**src/rtl/int2flt_seq.sv**
```systemverilog
// -----------------------------------------------------------------------------
// int2flt_seq
//   Sequential converter from a 16-bit two's-complement integer to IEEE-754
//   half precision {sign, exp[4:0], frac[9:0]}. The magnitude is normalised
//   one left shift per cycle, then packed (optionally rounded) in one cycle.
//
// Handshake:
//   start is sampled only in IDLE or DONE. An accepted start captures int_in,
//   clears done and launches a conversion. While busy is high, start is
//   ignored. done is a level that rises on the PACK edge and stays high until
//   the next accepted start or reset. flt_out is updated only on the PACK
//   edge (or cleared by reset) and is otherwise held.
//
// Ports:
//   clk     in   1   system clock, rising edge
//   reset   in   1   synchronous, active-high
//   start   in   1   conversion request
//   int_in  in  16   signed integer operand, captured on accepted start
//   flt_out out 16   half-precision result
//   busy    out  1   high in NORM and PACK
//   done    out  1   high from completion until next accepted start / reset
//
// Parameters:
//   EXP_BIAS  exponent bias (15 for half precision)
//   ROUND_EN  0 = truncate toward zero, 1 = round-to-nearest-even
// -----------------------------------------------------------------------------
module int2flt_seq #(
  parameter int EXP_BIAS = 15,
  parameter int ROUND_EN = 0
) (
  input  logic        clk,
  input  logic        reset,
  input  logic        start,
  input  logic [15:0] int_in,
  output logic [15:0] flt_out,
  output logic        busy,
  output logic        done
);

  typedef enum logic [1:0] {
    IDLE = 2'd0,
    NORM = 2'd1,
    PACK = 2'd2,
    DONE = 2'd3
  } state_t;

  state_t      state, state_n;
  logic        sign_q, sign_n;
  logic [15:0] mag_q, mag_n;
  logic [4:0]  exp_q, exp_n;
  logic [15:0] flt_q, flt_n;
  logic        done_q, done_n;

  // Absolute value of the operand; -32768 wraps to 0x8000, which is the
  // correct unsigned magnitude.
  logic [15:0] abs_in;
  assign abs_in = int_in[15] ? (16'h0000 - int_in) : int_in;

  // Packing path: mag_q[15] is the hidden one once normalised.
  logic [9:0]  frac_t;
  logic        guard, sticky, round_up;
  logic [10:0] frac_sum;
  logic [9:0]  frac_r;
  logic [4:0]  exp_r;

  always_comb begin
    frac_t   = mag_q[14:5];
    guard    = mag_q[4];
    sticky   = |mag_q[3:0];
    round_up = (ROUND_EN != 0) && guard && (sticky || frac_t[0]);
    frac_sum = {1'b0, frac_t} + 11'd1;
    frac_r   = frac_t;
    exp_r    = exp_q;
    if (round_up) begin
      // A carry out of the fraction leaves frac_sum[9:0] at zero, so the
      // mantissa becomes 1.0 at the next exponent.
      frac_r = frac_sum[9:0];
      exp_r  = exp_q + {4'd0, frac_sum[10]};
    end
  end

  always_comb begin
    state_n = state;
    sign_n  = sign_q;
    mag_n   = mag_q;
    exp_n   = exp_q;
    flt_n   = flt_q;
    done_n  = done_q;
    case (state)
      IDLE, DONE: begin
        if (start) begin
          sign_n  = int_in[15];
          mag_n   = abs_in;
          exp_n   = 5'(EXP_BIAS + 15);
          done_n  = 1'b0;
          state_n = (abs_in == 16'h0000) ? PACK : NORM;
        end
      end
      NORM: begin
        if (mag_q[15]) begin
          state_n = PACK;
        end else begin
          mag_n = mag_q << 1;
          exp_n = exp_q - 5'd1;
        end
      end
      PACK: begin
        if (mag_q == 16'h0000) begin
          flt_n = 16'h0000;
        end else begin
          flt_n = {sign_q, exp_r, frac_r};
        end
        done_n  = 1'b1;
        state_n = DONE;
      end
      default: state_n = IDLE;
    endcase
  end

  always_ff @(posedge clk) begin
    if (reset) begin
      state  <= IDLE;
      sign_q <= 1'b0;
      mag_q  <= 16'h0000;
      exp_q  <= 5'd0;
      flt_q  <= 16'h0000;
      done_q <= 1'b0;
    end else begin
      state  <= state_n;
      sign_q <= sign_n;
      mag_q  <= mag_n;
      exp_q  <= exp_n;
      flt_q  <= flt_n;
      done_q <= done_n;
    end
  end

  assign flt_out = flt_q;
  assign done    = done_q;
  assign busy    = (state == NORM) || (state == PACK);

endmodule

```
**config.mk**
```make
export PLATFORM = asap7
export DESIGN_NAME = int2flt_seq
export DESIGN_NICKNAME = d
export VERILOG_FILES = /design/src/rtl/int2flt_seq.sv
export SDC_FILE = /design/constraint.sdc
export NUM_CORES = 1
export LEC_CHECK = 0
export BUFFER_PORTS_ARGS = -buffer_cell BUFx4_ASAP7_75t_R
export CAP_MARGIN = 20
export CORE_ASPECT_RATIO = 1.4
export CORE_MARGIN = 0.75
export CORE_UTILIZATION = 57
export CORNER = BC
export CTS_CLUSTER_DIAMETER = 50
export CTS_CLUSTER_SIZE = 40
export DETAILED_ROUTE_END_ITERATION = 12
export HOLD_SLACK_MARGIN = 6.0
export PLACE_DENSITY = 0.89
export SYNTH_ARGS = -nofsm -noshare
export SYNTH_HDL_FRONTEND = slang
export SYNTH_SLANG_ARGS = --single-unit
```
**constraint.sdc**
```tcl
# times in ps, capacitances in fF
create_clock -name clk -period 260 [get_ports clk]
set_input_delay 39 -clock clk [delete_from_list [all_inputs] [get_ports clk]]
set_output_delay 39 -clock clk [all_outputs]
set_load 5 [all_outputs]
```
**asap7_excerpts/config.mk**
```make
# From asap7/config.mk (excerpt)
# A value set with ?= is a default, which the design's own settings replace.
export DONT_USE_CELLS          = *x1p*_ASAP7* *xp*_ASAP7*
export DONT_USE_CELLS          += SDF* ICG*
export PLACE_DENSITY ?= 0.60
export MIN_ROUTING_LAYER       ?= M2
export MIN_CLK_ROUTING_LAYER   ?= M4
export MAX_ROUTING_LAYER       ?= M7
```
**asap7_excerpts/tech.lef**
```lef
# From asap7/lef/asap7_tech_1x_201209.lef (excerpt)
LAYER M2
  TYPE ROUTING ;
  DIRECTION HORIZONTAL ;
  WIDTH 0.018 ;
  PITCH 0.045 0.036 ;
END M2
LAYER M3
  TYPE ROUTING ;
  DIRECTION VERTICAL ;
  PITCH 0.036 ;
  WIDTH 0.018 ;
END M3
LAYER M4
  TYPE ROUTING ;
  DIRECTION HORIZONTAL ;
  PITCH 0.048 ;
  WIDTH 0.024 ;
END M4
LAYER M5
  TYPE ROUTING ;
  DIRECTION VERTICAL ;
  PITCH 0.048 ;
  WIDTH 0.024 ;
END M5
LAYER M6
  TYPE ROUTING ;
  DIRECTION HORIZONTAL ;
  PITCH 0.064 ;
  WIDTH 0.032 ;
END M6
LAYER M7
  TYPE ROUTING ;
  DIRECTION VERTICAL ;
  PITCH 0.064 ;
  WIDTH 0.032 ;
  TYPE ROUTING ;
  DIRECTION VERTICAL ;
END M7
# From asap7/lef/asap7sc7p5t_28_R_1x_220121a.lef (excerpt)
SITE asap7sc7p5t
  CLASS CORE ;
  SIZE 0.054 BY 0.270 ;
END asap7sc7p5t
```
**asap7_excerpts/setRC.tcl**
```tcl
# From asap7/setRC.tcl (excerpt)
# kohm/um and fF/um, for estimates until the routed wires are extracted.
set_layer_rc -layer M2 -resistance 4.62311E-02 -capacitance 1.84542E-01
set_layer_rc -layer M3 -resistance 3.63251E-02 -capacitance 1.53955E-01
set_layer_rc -layer M4 -resistance 2.03083E-02 -capacitance 1.89434E-01
set_layer_rc -layer M5 -resistance 1.93005E-02 -capacitance 1.71593E-01
set_layer_rc -layer M6 -resistance 1.18619E-02 -capacitance 1.76146E-01
set_layer_rc -layer M7 -resistance 1.25311E-02 -capacitance 1.47030E-01
set_wire_rc -signal -resistance 3.23151E-02 -capacitance 1.73323E-01
set_wire_rc -clock -resistance 5.13971E-02 -capacitance 1.44549E-01
```
**asap7_excerpts/cells.lib**
```liberty
/* An excerpt, not the whole library; the values are those that the flow read. Cells: for some kinds
   of gate, the type with the most total area after synthesis (run 1). Some cells of the worst setup
   path after layout (run 1) are included. Some of that path's arcs have their delay table, with
   only the index points near the path's slews and loads. Of an arc's conditions, only those that
   set its delay on the path are kept. All files have the units and conditions of the first. Other
   cells, attributes and tables are omitted. */
/* asap7/lib/NLDM/asap7sc7p5t_AO_RVT_FF_nldm_211120.lib.gz */
library (asap7sc7p5t_AO_RVT_FF_nldm_211120) {
  delay_model : table_lookup;
  capacitive_load_unit (1,ff);
  leakage_power_unit : "1pW";
  time_unit : "1ps";
  voltage_unit : "1V";
  input_threshold_pct_fall : 50;
  input_threshold_pct_rise : 50;
  nom_temperature : 0;
  nom_voltage : 0.77;
  output_threshold_pct_fall : 50;
  output_threshold_pct_rise : 50;
  slew_lower_threshold_pct_fall : 10;
  slew_lower_threshold_pct_rise : 10;
  slew_upper_threshold_pct_fall : 90;
  slew_upper_threshold_pct_rise : 90;
  operating_conditions (PVT_0P77V_0C) {
    process : 1;
    temperature : 0;
    voltage : 0.77;
  }
  lu_table_template (delay_template_7x7_x1) {
    variable_1 : input_net_transition;
    variable_2 : total_output_net_capacitance;
  }
  cell (AO21x1_ASAP7_75t_R) {
    area : 0.08748;
    pin (Y) {
      direction : output;
      function : "(A1 * A2) + (B)";
      max_capacitance : 46.08;
      timing () {
        related_pin : "B";
        timing_sense : positive_unate;
        timing_type : combinational;
        when : "(!A1 * A2)";
        cell_rise (delay_template_7x7_x1) {
          index_1 ("10, 20, 40, 80");
          index_2 ("0.72, 1.44, 2.88");
          values ( \
            "11.8318, 13.9384, 17.8686", \
            "13.9533, 16.1035, 20.0729", \
            "16.7949, 18.9545, 22.9151", \
            "20.3276, 22.5761, 26.5879" \
          );
        }
      }
    }
    pin (A1) {
      direction : input;
      capacitance : 0.620008;
      rise_capacitance : 0.620008;
      fall_capacitance : 0.611597;
    }
    pin (A2) {
      direction : input;
      capacitance : 0.634173;
      rise_capacitance : 0.634173;
      fall_capacitance : 0.634001;
    }
    pin (B) {
      direction : input;
      capacitance : 0.634463;
      rise_capacitance : 0.626818;
      fall_capacitance : 0.634463;
    }
  }
}
/* asap7/lib/NLDM/asap7sc7p5t_INVBUF_RVT_FF_nldm_220122.lib.gz */
library (asap7sc7p5t_INVBUF_RVT_FF_nldm_211120) {
  lu_table_template (delay_template_7x7_x1) {
    variable_1 : input_net_transition;
    variable_2 : total_output_net_capacitance;
  }
  cell (BUFx3_ASAP7_75t_R) {
    area : 0.08748;
    pin (Y) {
      direction : output;
      function : "A";
      max_capacitance : 92.16;
      timing () {
        related_pin : "A";
        timing_sense : positive_unate;
        timing_type : combinational;
        cell_fall (delay_template_7x7_x1) {
          index_1 ("10, 20");
          index_2 ("11.52, 23.04, 46.08");
          values ( \
            "22.91, 31.9999, 49.9048", \
            "26.0084, 35.091, 52.977" \
          );
        }
      }
    }
    pin (A) {
      direction : input;
      capacitance : 0.693513;
      rise_capacitance : 0.693366;
      fall_capacitance : 0.693513;
    }
  }
}
/* asap7/lib/NLDM/asap7sc7p5t_OA_RVT_FF_nldm_211120.lib.gz */
library (asap7sc7p5t_OA_RVT_FF_nldm_211120) {
  cell (OAI22x1_ASAP7_75t_R) {
    area : 0.1458;
    leakage_power () {
      value : 120.078;
    }
    pin (Y) {
      direction : output;
      function : "(!A1 * !A2) + (!B1 * !B2)";
      max_capacitance : 46.08;
    }
    pin (A1) {
      direction : input;
      capacitance : 1.19764;
      rise_capacitance : 1.18129;
      fall_capacitance : 1.19764;
    }
    pin (A2) {
      direction : input;
      capacitance : 1.33519;
      rise_capacitance : 1.33519;
      fall_capacitance : 1.33423;
    }
    pin (B1) {
      direction : input;
      capacitance : 1.10439;
      rise_capacitance : 1.10301;
      fall_capacitance : 1.10439;
    }
    pin (B2) {
      direction : input;
      capacitance : 1.24926;
      rise_capacitance : 1.24926;
      fall_capacitance : 1.23281;
    }
  }
}
/* asap7/lib/NLDM/asap7sc7p5t_SIMPLE_RVT_FF_nldm_211120.lib.gz */
library (asap7sc7p5t_SIMPLE_RVT_FF_nldm_250407) {
  lu_table_template (delay_template_7x7) {
    variable_1 : input_net_transition;
    variable_2 : total_output_net_capacitance;
  }
  cell (AND2x2_ASAP7_75t_R) {
    area : 0.08748;
    pin (Y) {
      direction : output;
      function : "(A * B)";
      max_capacitance : 92.16;
      timing () {
        related_pin : "B";
        timing_sense : positive_unate;
        timing_type : combinational;
        cell_rise (delay_template_7x7) {
          index_1 ("5, 10, 20");
          index_2 ("1.44, 2.88");
          values ( \
            "14.5526, 17.064", \
            "16.0074, 18.5079", \
            "18.674, 21.1732" \
          );
        }
      }
    }
    pin (A) {
      direction : input;
      capacitance : 0.565527;
      rise_capacitance : 0.565527;
      fall_capacitance : 0.554236;
    }
    pin (B) {
      direction : input;
      capacitance : 0.577011;
      rise_capacitance : 0.576139;
      fall_capacitance : 0.577011;
    }
  }
  cell (NAND2x1_ASAP7_75t_R) {
    area : 0.08748;
    cell_leakage_power : 73.0228;
    leakage_power () {
      value : 73.0228;
    }
    pin (Y) {
      direction : output;
      function : "(!A) + (!B)";
      max_capacitance : 46.08;
    }
    pin (A) {
      direction : input;
      capacitance : 1.07898;
      rise_capacitance : 1.07898;
      fall_capacitance : 1.04531;
    }
    pin (B) {
      direction : input;
      capacitance : 1.08055;
      rise_capacitance : 1.07894;
      fall_capacitance : 1.08055;
    }
  }
  cell (NAND2x2_ASAP7_75t_R) {
    area : 0.1458;
    pin (Y) {
      direction : output;
      function : "(!A) + (!B)";
      max_capacitance : 92.16;
      timing () {
        related_pin : "A";
        timing_sense : negative_unate;
        timing_type : combinational;
        cell_fall (delay_template_7x7) {
          index_1 ("5, 10, 20, 40");
          index_2 ("1.44, 2.88");
          values ( \
            "5.64315, 7.15703", \
            "6.47203, 8.15721", \
            "7.55502, 9.50071", \
            "8.84472, 11.3247" \
          );
        }
      }
    }
    pin (A) {
      direction : input;
      capacitance : 2.09909;
      rise_capacitance : 2.09909;
      fall_capacitance : 2.03619;
    }
    pin (B) {
      direction : input;
      capacitance : 2.22176;
      rise_capacitance : 2.21795;
      fall_capacitance : 2.22176;
    }
  }
  cell (XNOR2x2_ASAP7_75t_R) {
    area : 0.16038;
    cell_leakage_power : 154.365;
    leakage_power () {
      value : 154.365;
    }
    pin (Y) {
      direction : output;
      function : "(A * B) + (!A * !B)";
      max_capacitance : 92.16;
    }
    pin (A) {
      direction : input;
      capacitance : 1.08224;
      rise_capacitance : 1.07583;
      fall_capacitance : 1.08224;
    }
    pin (B) {
      direction : input;
      capacitance : 1.01434;
      rise_capacitance : 1.01434;
      fall_capacitance : 0.918217;
    }
  }
  cell (XOR2x2_ASAP7_75t_R) {
    area : 0.16038;
    pin (Y) {
      direction : output;
      function : "(A * !B) + (!A * B)";
      max_capacitance : 92.16;
      timing () {
        related_pin : "A";
        timing_sense : non_unate;
        timing_type : combinational;
        cell_rise (delay_template_7x7) {
          index_1 ("40, 80");
          index_2 ("2.88, 5.76");
          values ( \
            "34.001, 38.463", \
            "39.6316, 44.0942" \
          );
        }
      }
    }
    pin (A) {
      direction : input;
      capacitance : 0.995826;
      rise_capacitance : 0.918719;
      fall_capacitance : 0.995826;
    }
    pin (B) {
      direction : input;
      capacitance : 1.08174;
      rise_capacitance : 1.08174;
      fall_capacitance : 1.0752;
    }
  }
}
/* asap7/lib/NLDM/asap7sc7p5t_SEQ_RVT_FF_nldm_220123.lib */
library (asap7sc7p5t_SEQ_RVT_FF_nldm_220123) {
  cell (DFFHQNx1_ASAP7_75t_R) {
    area : 0.2916;
    leakage_power () {
      value : 150.698;
    }
    pin (QN) {
      direction : output;
      function : "IQN";
      max_capacitance : 46.08;
    }
    pin (CLK) {
      direction : input;
      capacitance : 0.52201;
      rise_capacitance : 0.517449;
      fall_capacitance : 0.52201;
    }
    pin (D) {
      direction : input;
      capacitance : 0.62135;
      rise_capacitance : 0.62135;
      fall_capacitance : 0.619256;
    }
    ff (IQN,IQNN) {
      clocked_on : "CLK";
      next_state : "!D";
    }
  }
}
```
---- Word-level counts from Yosys, hierarchy flattened ----
Cells that the tools add are included.
operators by class
  add/subtract/negate cells ............... 2
  equal/unequal tests ..................... 6
  mux-type cells .......................... 14
  reductions and logical operators ........ 12
operator list
  cell                                               count
  2-to-1 mux 16 bit                                  4
  zero test 16 bit                                   2
  case mux 16 bit (2 select lines)                   1
  subtractor 1 x 16 -> 16 bit, first input constant  1
  2-to-1 mux 5 bit                                   2
  case mux 5 bit (2 select lines)                    1
  AND reduction 2 bit                                4
  2-to-1 mux 2 bit                                   3
  != test 2 bit, second input constant               3
  case mux 2 bit (3 select lines)                    1
  subtractor 5 x 1 -> 5 bit, second input constant   1
  == test 2 bit, second input constant               2
  nonzero test 2 bit                                 2
  AND reduction 3 bit                                1
  == test 2 x 1 -> 1 bit, second input constant      1
  zero test 2 bit                                    1
  case mux 1 bit (2 select lines)                    1
  OR reduction 2 bit                                 1
  logical OR 1 bit                                   1
  2-to-1 mux 1 bit                                   1
storage, ports and cells
  bits in registers ....................... 41
  input port bits ......................... 19
  output and inout bits ................... 18
  word-level logic and storage cells ...... 41

---- Longest topological paths before layout ----
Gate-level depths: netlist (run 1).
  depth after elaboration ................. 6
  depth in mapped cells ................... 9
  mapped depth without buffers ............ 6

---- Worst setup path before layout (run 1) ----
Ideal clock, no wire load.
  path kind ............................... reg2reg
  from .................................... register state[1]
  to ...................................... register exp_q[4]
  library setup time ...................... 15.1 ps
  arrival ................................. 191.5 ps
  data required time ...................... 244.9 ps
  slack ................................... 53.4 ps
  stages on the path, launching flop included .. 8
  path buffers ............................ 1
  period minus slack after synthesis ...... 206.6 ps
  cell sequence ........................... DFFHQNx1 BUFx3 XOR2x2 OR2x6 NAND2x2 AND5x1 XNOR2x2 OA21x2
on the way
  word-level cells in the longest chain between the ends .. 4
  elaborated cells on any way between the ends .. 9
  classes of those cells .................. eq/ne (4); mux (1); reduce/logical (4)
ends and longest elaborated chain
  what                                                                  line  RTL
  from (decl)                                                           47    state_t state, state_n;
  from (signal assigned)                                                129   state <= state_n;
  == test 2 bit / zero test 2 bit (equally long branches)               89    case (state)
  OR reduction 2 bit                                                    89
  != test 2 bit (no line) / nonzero test 2 bit (equally long branches)  -
  AND reduction 3 bit (no line)                                         -
  to (signal assigned)                                                  132   exp_q <= exp_n;
  to (decl)                                                             50    logic [4:0] exp_q, exp_n;
Parallel ways exist; a longest one is shown, timed or not.
A chain may end at the register's enable or synchronous reset.

---- Worst setup path after layout (run 1) ----
  from .................................... register state[1]
  to ...................................... register mag_q[8]
on the way
  word-level cells in the longest chain between the ends .. 4
  elaborated cells on any way between the ends .. 9
  classes of those cells .................. eq/ne (4); mux (1); reduce/logical (4)
ends and longest elaborated chain
  what                                                                  line  RTL
  == test 2 bit / zero test 2 bit (equally long branches)               89
  OR reduction 2 bit                                                    89
  != test 2 bit (no line) / nonzero test 2 bit (equally long branches)  -
  AND reduction 3 bit (no line)                                         -
  to (signal assigned)                                                  131   mag_q <= mag_n;
  to (decl)                                                             49    logic [15:0] mag_q, mag_n;
Parallel ways exist; a longest one is shown, timed or not.

---- The excerpt's cells in the synthesized netlist (run 1) ----
instances and area
  cell type                      count  total area (sq um)
  DFFHQNx1                       41     11.956
  OAI22x1                        17     2.479
  NAND2x1                        22     1.925
  XNOR2x2                        12     1.925
  AND2x2                         20     1.750
  XOR2x2                         8      1.283
  AO21x1                         14     1.225
  BUFx3                          2      0.175
  NAND2x2                        1      0.146
  types not in the excerpt (21)  112    10.177
  total                          249    33.038

---- Slew, load and delay along the final worst setup path (run 1) ----
With extracted wires. A load is pins plus wire; the timer also models wire resistance, so a delay can differ from the table's value at that load.
launch
  path kind ............................... reg2reg
  clock arrival at the launching flip-flop .. 41.2 ps
arc by arc
  cell type  pins     edges       wire delay to the input (ps)  slew at the input (ps)  fanout  load capacitance (fF)  arc delay (ps)
  DFFHQNx1   CLK->QN  rise->rise  0.0                           30.4                    8       7.07                   61.2
  XOR2x2     A->Y     rise->rise  0.5                           50.8                    4       4.32                   37.7
  OR2x6      B->Y     rise->rise  0.2                           18.4                    6       6.93                   21.8
  NAND2x2    A->Y     rise->fall  0.4                           12.1                    3       2.15                   7.5
  BUFx3      A->Y     fall->fall  0.1                           11.4                    15      16.28                  25.8
  OAI22x1    B1->Y    fall->rise  3.1                           33.6                    1       0.93                   15.0
  AO21x1     B->Y     rise->rise  0.1                           21.0                    1       0.71                   14.0
  AND2x2     B->Y     rise->rise  0.1                           9.1                     1       0.70                   14.5
end of the path
  arrival ................................. 243.2 ps
  data required time ...................... 292.2 ps
  slack ................................... 49.0 ps

==> summary.txt, run 1 <==
Power and ir drop
  – Peak supply drop: 2.944 mV
  – Switching power: 0.1816 mW
  – Overall Power: 0.6001 mW
  – Switch share: 30.26%
  – Logic pwr share: 28.6%
  – Share of power burned in registers: 48.2%
  – Clock power frac: 23.3%
  – PD cells: 15560 nW/um^2
  – Internal Power: 0.4185 mW
  – Leak: 25.44 nW

Global routing
  – Pin count of the biggest net entering global routing: 28
  – GR Overflow Total: 0
  – Total global-route track usage: 8.324%
  – First-pass GRT wire length: 876 um
  – Vias in the first global route: 2088

Clock network
  – Root Buffer: BUFx2
  – Longest Clk Path Bufs: 2
  – Clock sinks: 41
  – CTS Hold Bufs: 0
  – CTS tree: built
  – # Post-CTS Setup Buffers: 0
  – Worst-path clk slew: 30 ps
  – Resized Gates After CTS: 0
  – Clk Latency, worst-skew pair: 41 ps
  – CTS buffer count: 5
  – H-tree levels: 2

Drt
  – Top Metal Used: M5
  – TritonRoute pass-1 iters: 2
  – Drt total wl: 519 um
  – Routed len/inst: 1.491 um
  – DR iter-0 viols: 41
  – WL M4: 38 um
  – Vias per cell: 6.399
  – Final ANT Viol Nets: 0
  – Drt drc: 0
  – Wire length on M3: 279 um
  – M2 wire length: 180 um
  – DR vias: 2227

Hold path
  – Worst Hold Class: input port to register

Place
  – Pre-CTS setup slack: 33.82 ps
  – Routability cong.: 0.5241
  – Dpl hpwl: 408.6 um
  – Placed cell count: 340
  – Buffers on Ports: 36

Timing
  – Peak Freq: 4.739 GHz
  – Max-slew headroom: 70.05%
  – Final cycle utilization of the critical path: 81.16%
  – Final setup fails: 0
  – Post-Route Skew: 4.441 ps
  – PnR worst setup slack: 48.98 ps
  – Max Slew Vio Count: 0
  – TNS Setup: 0 ps
  – Hold Vio Cnt, Final: 0
  – RSZ-0062 raised after global routing: false
  – Final min period: 211.0 ps
  – Slew @ Worst Pin: 95.83 ps

Synthesis
  – Syn Area/Cell: 0.1327 um^2
  – Sequential area share after synthesis: 36.19%
  – Mapped Nets: 268
  – Leading area contributor after synthesis: DFFHQNx1
  – Yosys top cell area share: 36.19%
  – Yosys warns: 1
  – Synth Register Bits: 41
  – Unique masters post-synth: 30
  – Mapped cell area: 33.04 um^2
  – Synth top area cells: DFFHQNx1 36%, OAI22x1 7.5%, OA21x2 5.9%
  – Cells after Synth: 249

Die
  – Die height: 10.51 um
  – Row cnt: 33
  – IO Pins: 37
  – Die Footprint: 83.37 um^2
  – Die W: 7.934 um
  – Initial cell density of the core: 57.70%
  – Core area: 57.26 um^2

Finish
  – Most frequent cells in the layout: 41 x DFFHQNx1, 36 x BUFx4, 25 x INVx1
  – Fillers: 304
  – Diode count: 0
  – Most common cell after layout, fill and taps aside: DFFHQNx1
  – Share of layout cells above drive strength 1: 46.81%
  – Layout area overhead: 16.73%
  – Nets@finish: 300
  – Fin util: 67.35%
  – Cell Count, Final, Fillers Out: 348

Critical path
  – Crit path DAT: 243 ps
  – Worst r2r src: state[1]
  – Critical path class: register to register
  – Crit. Startpoint: state[1]
  – Reg2Reg Depth: 7
  – Reg2reg end: mag_q[8]
  – Crit. End Element: register
  – Critical path peak fanout: 15
  – CP required: 292 ps
  – Worst Setup EP: mag_q[8]
  – Crit start category: register
  – R2R setup slack: 49 ps

Job
  – Max-cap violation count: 0

Outcome
  – Outcome: completed
sequential cells by signal (all words and copies together), names as in the netlist:
signal   cells
done         1
exp_q        5
flt_out     16
mag_q       16
sign_q       1
state        2
cell type report:
class,count,area [um^2],share of cell area [%]
repair buffers,39,3.937,10.21
flip-flops and latches,41,11.96,31.00
multi-input cells,169,18.91,49.04
clock buffers,6,0.5978,1.550
clock inverters,2,0.1458,0.3781
well taps,66,1.925,4.991
inverters,25,1.094,2.836
metrics by stage:
step	cell area, um^2	hold WS [ps]
finish	38.56	12.56
global route	38.56	11.38
CTS	38.56	12.26
detailed placement	37.82	43.56
global placement	37.82	43.31
floorplan	33.04	40.91
worst min-delay path by stage:
stage                     depth (start not counted)  endpoint  slack, ps  startpoint
after floorplan                                   1  mag_q[2]         41    mag_q[2]
after global placement                            1  mag_q[2]         43    mag_q[2]
after detailed placement                          1  mag_q[2]         44    mag_q[2]
after CTS                                         2  mag_q[0]         12       reset
after global routing                              2  mag_q[0]         11       reset
final                                             2  mag_q[2]         13       reset
kinds of logic after synthesis:
group / count (synthesis) / synth area share, %
AO/OA/AOI/OAI: 75 / 26.52
buffers and inverters: 39 / 6.575
AND/OR/NAND/NOR: 74 / 21.01
flip-flops: 41 / 36.19
XOR/XNOR: 20 / 9.709
layer usage:
layer,vias to the layer above,GRT usage [%]
M4,24,1.784
M1,922,-
M2,1177,17.08
M7,-,0
M5,0,3.521
M3,104,17.88
M6,0,0
Yosys cell counts, drive strengths merged:
cell	n
XNOR2	12
XOR2	8
AO21	14
DFFHQN	41
AND3	3
OA22	1
OAI21	3
OR5	1
INV	25
AND5	2
NOR2	4
OAI22	17
OR3	9
AOI211	3
OR2	3
AND4	4
OA21	19
OR4	5
AOI21	2
NAND2	23
AND2	20
BUF	14
OA211	16
critical path: stages (launching register included):
cell and delay, ps:
DFFHQNx1 61, XOR2x2 38, OR2x6 22, NAND2x2 8, BUFx3 26, OAI22x1 15, AO21x1 14, AND2x2 14
power groups by stage:
stage	sequential (mW)	clock, mW	combinational, mW
2_1_floorplan	0.295	0	0.145
3_3_place_gp	0.298	0	0.170
3_5_place_dp	0.298	0	0.172
4_1_cts	0.289	0.140	0.172
5_1_grt	0.291	0.146	0.179
6_report	0.289	0.140	0.171
Power figures use the tool's default switching activity.
==> inputs of run 2 (changes only) <==
- clock period: 260 -> 208 ps (I/O delays scaled with it)
==> run 2 against run 1 <==
Core utilization grew 2.9 points. Register-to-register slack lost 37 ps. Fmax grew 7.7%. Highest routed layer unchanged. Cell count grew 4.9%.
==> summary.txt, run 2 (synthesis gave the netlist of run 1 again) <==
Critical path
  – Worst r2r src: state[1]
  – Top delay family on crit path: flip-flops
  – Reg2reg end: mag_q[11]
  – Crit start category: register
  – Critical path peak fanout: 15
  – Worst Path Buf+Inv: 1
  – Slowest stage delay, CP: 50 ps
  – Crit. End Element: register
  – Reg2Reg Depth: 7
  – CP required: 239 ps
  – Slowest cell on crit path: DFFHQNx1
  – R2R setup slack: 12 ps
  – Critical path class: register to register
  – Crit-path cells: XOR2x2 -> OR2x6 -> NAND2x2 -> BUFx3 -> OA22x2 -> OA21x2 -> NOR2x1
  – Crit path DAT: 227 ps

Clock network
  – # Post-CTS Setup Buffers: 0
  – CTS buffer count: 5
  – Clock sinks: 41
  – Clk Latency, worst-skew pair: 40 ps
  – H-tree levels: 2
  – Longest Clk Path Bufs: 2
  – Root Buffer: BUFx2
  – CTS tree: built
  – Worst-path clk slew: 29 ps

Drt
  – Wire length on M3: 298 um
  – WL M4: 33 um
  – Drt total wl: 544 um
  – Final ANT Viol Nets: 0
  – DR iter-0 viols: 68
  – Vias per cell: 6.419
  – Drt drc: 0
  – TritonRoute pass-1 iters: 2
  – Top Metal Used: M5
  – DR vias: 2343
  – Routed len/inst: 1.490 um
  – M2 wire length: 195 um

Hold path
  – Worst Hold Class: input port to register
  – Hold-critical path endpoint: mag_q[15]
  – Hold Path Depth: 3
  – Hold Path Origin: int_in[14]

Die
  – Row cnt: 33
  – Initial cell density of the core: 57.70%
  – IO Pins: 37
  – Die height: 10.51 um
  – Die W: 7.934 um
  – Core area: 57.26 um^2
  – Die Footprint: 83.37 um^2

Place
  – Pre-CTS setup slack: -1.382 ps
  – Placed inst area: 39.34 um^2
  – Routability cong.: 0.5209
  – Buffers on Ports: 36
  – Dpl hpwl: 434.8 um

Finish
  – Most common cell after layout, fill and taps aside: DFFHQNx1
  – Share of layout cells above drive strength 1: 49.83%
  – Fin area: 40.24 um^2
  – Most frequent cells in the layout: 41 x DFFHQNx1, 36 x BUFx4, 25 x INVx1
  – Diode count: 0
  – Nets@finish: 317
  – Fin util: 70.28%
  – Layout area overhead: 21.80%

Power and ir drop
  – PD cells: 19270 nW/um^2
  – Overall Power: 0.7756 mW
  – Peak supply drop: 4.900 mV
  – Leak: 27.26 nW

Timing
  – Final cycle utilization of the critical path: 94.19%
  – Final setup fails: 0
  – Peak Freq: 5.104 GHz
  – Max-slew headroom: 82.42%
  – TNS Setup: 0 ps
  – Post-Route Skew: 4.267 ps
  – Max Slew Vio Count: 0
  – PnR worst setup slack: 12.09 ps
  – RSZ-0062 raised after global routing: false
  – Slew @ Worst Pin: 56.26 ps
  – Hold Vio Cnt, Final: 0
  – Final min period: 195.9 ps

Global routing
  – Total global-route track usage: 8.560%
  – Vias in the first global route: 2178
  – Pin count of the biggest net entering global routing: 28
  – First-pass GRT wire length: 900 um
  – GR Overflow Total: 0

Job
  – Max-cap violation count: 0

Outcome
  – Outcome: completed
-- run 2: changes by cell type in the layout (fill, tap and decap cells not counted), sizes merged --
cell and change:
BUF +19, INV -2
-- run 2: area by class of cell --
| cell class | instances | area (um^2) |
|---|---|---|
| multi-input cells | 169 | 18.91 |
| fillers | 302 | 17.01 |
| clock buffers | 8 | 0.8311 |
| repair buffers | 56 | 5.526 |
| inverters | 25 | 1.094 |
| flip-flops and latches | 41 | 11.96 |
| well taps | 66 | 1.925 |
-- run 2: report_power, final --
group          internal (mW)  switching [mW]
Combinational          0.130           0.101
Clock                 0.0882          0.0985
Sequential             0.332          0.0259
Total                  0.550           0.226
-- run 2: worst max path at each step --
stage / from / end / cells past startpoint
2_1_floorplan: state[1] / exp_q[4] / 7
3_3_place_gp: int_in[3] / state[0] / 7
3_5_place_dp: int_in[3] / state[0] / 7
4_1_cts: state[1] / mag_q[11] / 7
5_1_grt: state[1] / mag_q[11] / 7
6_report: state[1] / mag_q[11] / 7
-- run 2: tightest hold or removal path: cells and delay by family --
kind,cells,cell delay (ps)
compound gates,1,11
buf+inv,1,15
simple gates,1,12
-- run 2: metal layers --
metal  vias to the layer above  GRT usage (%)
M7                           -              0
M6                           0              0
M5                           0          2.796
M4                          22          1.941
M3                          86          19.37
M2                        1279          17.02
M1                         956              -
-- run 2: timing repair --
| item | CTS | global route |
|---|---|---|
| hold endpoints to repair | 2 | 0 |
| hold buffers | 1 | 0 |
| setup endpoints to repair | 0 | 0 |
| resized for setup | 0 | 0 |
-- run 2: through the flow --
stage / cells / hold WS, ps
2_1_floorplan: 249 / 36.37
3_3_place_gp: 356 / 43.58
3_5_place_dp: 356 / 43.83
4_1_cts: 365 / 16.10
5_1_grt: 365 / 15.01
6_report: 365 / 16.25
==> inputs of run 3 (changes only) <==
- CELL_PAD_IN_SITES_DETAIL_PLACEMENT: not set -> 1
- CELL_PAD_IN_SITES_GLOBAL_PLACEMENT: not set -> 2
- CORE_UTILIZATION: 57 -> 38
- PLACE_DENSITY: 0.89 -> 0.9
==> run 3 against run 2 <==
Die area is 41% higher. Final area grew 1.1%. Clock-buffer cell count is 1 lower. Worst hold slack better by 0.19 ps. First-iteration DRC count fell by 54%. Critical endpoint is now busy.
==> summary.txt, run 3 (synthesis gave the netlist of run 1 again) <==
Place
  – Routability cong.: 0.5142
  – Pre-CTS setup slack: -3.578 ps
  – Placed cell count: 371
  – Dpl hpwl: 502 um
  – Buffers on Ports: 36

Timing
  – Worst hold slack: 16.44 ps
  – Slew @ Worst Pin: 53.58 ps
  – Final min period: 197.8 ps
  – Final cycle utilization of the critical path: 95.08%
  – Hold Vio Cnt, Final: 0
  – Max Slew Vio Count: 0
  – Max-slew headroom: 83.26%
  – PnR worst setup slack: 10.23 ps
  – Peak Freq: 5.056 GHz
  – Post-Route Skew: 2.547 ps
  – RSZ-0062 raised after global routing: false
  – Final setup fails: 0

Critical path
  – Critical path class: register to output pin
  – Crit. End Element: output pin
  – Slowest cell on crit path: DFFHQNx1
  – Worst path depth: 3
  – Slowest stage delay, CP: 53 ps
  – Crit-path cells: XOR2x2 -> BUFx3 -> BUFx4
  – Critical path peak fanout: 6
  – Crit start category: register
  – Reg2reg end: exp_q[4]
  – CP required: 177 ps
  – Crit path DAT: 167 ps
  – Top delay family on crit path: flip-flops
  – Worst r2r src: state[0]
  – Reg2Reg Depth: 6
  – R2R setup slack: 11 ps
  – Worst Path Buf+Inv: 2

Die
  – Core area: 84.56 um^2
  – Die Footprint: 117.6 um^2
  – Die W: 9.380 um
  – Initial cell density of the core: 39.07%
  – Die height: 12.53 um
  – IO Pins: 37
  – Row cnt: 40

Finish
  – Cell Count, Final, Fillers Out: 380
  – Diode count: 0
  – Multi-input gate area: 18.91 um^2
  – Register Area: 11.96 um^2
  – Fillers: 558
  – Fin util: 48.10%
  – Nets@finish: 318
  – Share of layout cells above drive strength 1: 50.00%
  – Layout area overhead: 23.13%
  – Most frequent cells in the layout: 41 x BUFx4, 41 x DFFHQNx1, 25 x INVx1

Clock network
  – Longest Clk Path Bufs: 2
  – CTS buffer count: 5
  – CTS tree: built
  – Root Buffer: BUFx4
  – Resized Gates After CTS: 0
  – Worst-path clk slew: 17 ps
  – H-tree levels: 2
  – Clock sinks: 41
  – Clk Latency, worst-skew pair: 42 ps

Global routing
  – First-pass GRT wire length: 1035 um
  – Pin count of the biggest net entering global routing: 23
  – Total global-route track usage: 6.956%
  – GR Overflow Total: 0
  – Vias in the first global route: 2276

Hold path
  – Hold Path Depth: 3
  – Hold Path Origin: int_in[14]
  – Worst Hold Class: input port to register
  – Hold-critical path endpoint: mag_q[15]

Power and ir drop
  – PD cells: 18840 nW/um^2
  – Internal Power: 0.5420 mW
  – Share of power burned in registers: 47.0%
  – Switch share: 29.27%
  – Peak supply drop: 4.979 mV
  – Clock power frac: 22.6%
  – Switching power: 0.2242 mW
  – Leak: 27.15 nW
  – Overall Power: 0.7662 mW
  – Logic pwr share: 30.3%

Drt
  – TritonRoute pass-1 iters: 4
  – Vias per cell: 5.895
  – DR iter-0 viols: 31
  – Routed len/inst: 1.608 um
  – Final ANT Viol Nets: 0
  – Drt drc: 0
  – DR vias: 2240
  – Drt total wl: 611 um

Outcome
  – Outcome: completed

Job
  – Max-cap violation count: 0
==> run 3: cell types whose count changed in the layout (fill, tap and decap cells not counted) <==
cell    delta
BUFx4      +5
BUFx2      -4
BUFx12     -1
BUFx3      +1
BUFx4f     -1
INVx3      +1
==> run 3: worst max-delay path by stage <==
stage | startpoint | endpoint | slack, ps
floorplan | state[1] | exp_q[4] | 1
detailed placement | int_in[3] | state[0] | -4
finish | state[0] | busy | 10
global placement | int_in[3] | state[0] | -0.9
CTS | state[0] | busy | 10
global route | state[0] | busy | 4
==> run 3: tightest hold or removal path: stages <==
cell      delay (ps)
BUFx4             15
OR4x2             12
AOI211x1          11
==> run 3: routing by layer <==
layer	wire [um]	vias to the layer above	track usage [%]
M1	-	958	-
M2	239	1194	13.98
M3	326	70	15.44
M4	29	18	1.852
M5	15	0	2.288
M6	0	0	0
M7	0	-	0
==> run 3: area by class of cell <==
type                       count  share of cell area, %
tap                           80                  5.735
clock buffer                   7                  1.720
sequential                    41                  29.39
clock inverter                 1                 0.1792
multi-input combinational    169                  46.49
inverter                      25                  2.688
timing repair buffer          57                  13.80
==> run 3: through the flow <==
step | TNS [ps] | cell area [um^2]
3_5_place_dp | -7.061 | 39.83
2_1_floorplan | 0 | 33.04
3_3_place_gp | -1.636 | 39.83
4_1_cts | 0 | 40.68
5_1_grt | 0 | 40.68
6_report | 0 | 40.68
==> run 3: timing repair <==
action | 4_1_cts | 5_1_grt
hold buffers | 1 | 0
endpoints found under the hold margin | 1 | 0
setup buffers | 0 | 0
==> run 3: power groups by stage <==
stage / sequential [mW] / combinational (mW) / clock (mW)
finish: 0.360 / 0.233 / 0.173
detailed placement: 0.371 / 0.233 / 0
CTS: 0.361 / 0.234 / 0.176
global placement: 0.371 / 0.231 / 0
floorplan: 0.369 / 0.181 / 0
global route: 0.362 / 0.243 / 0.186
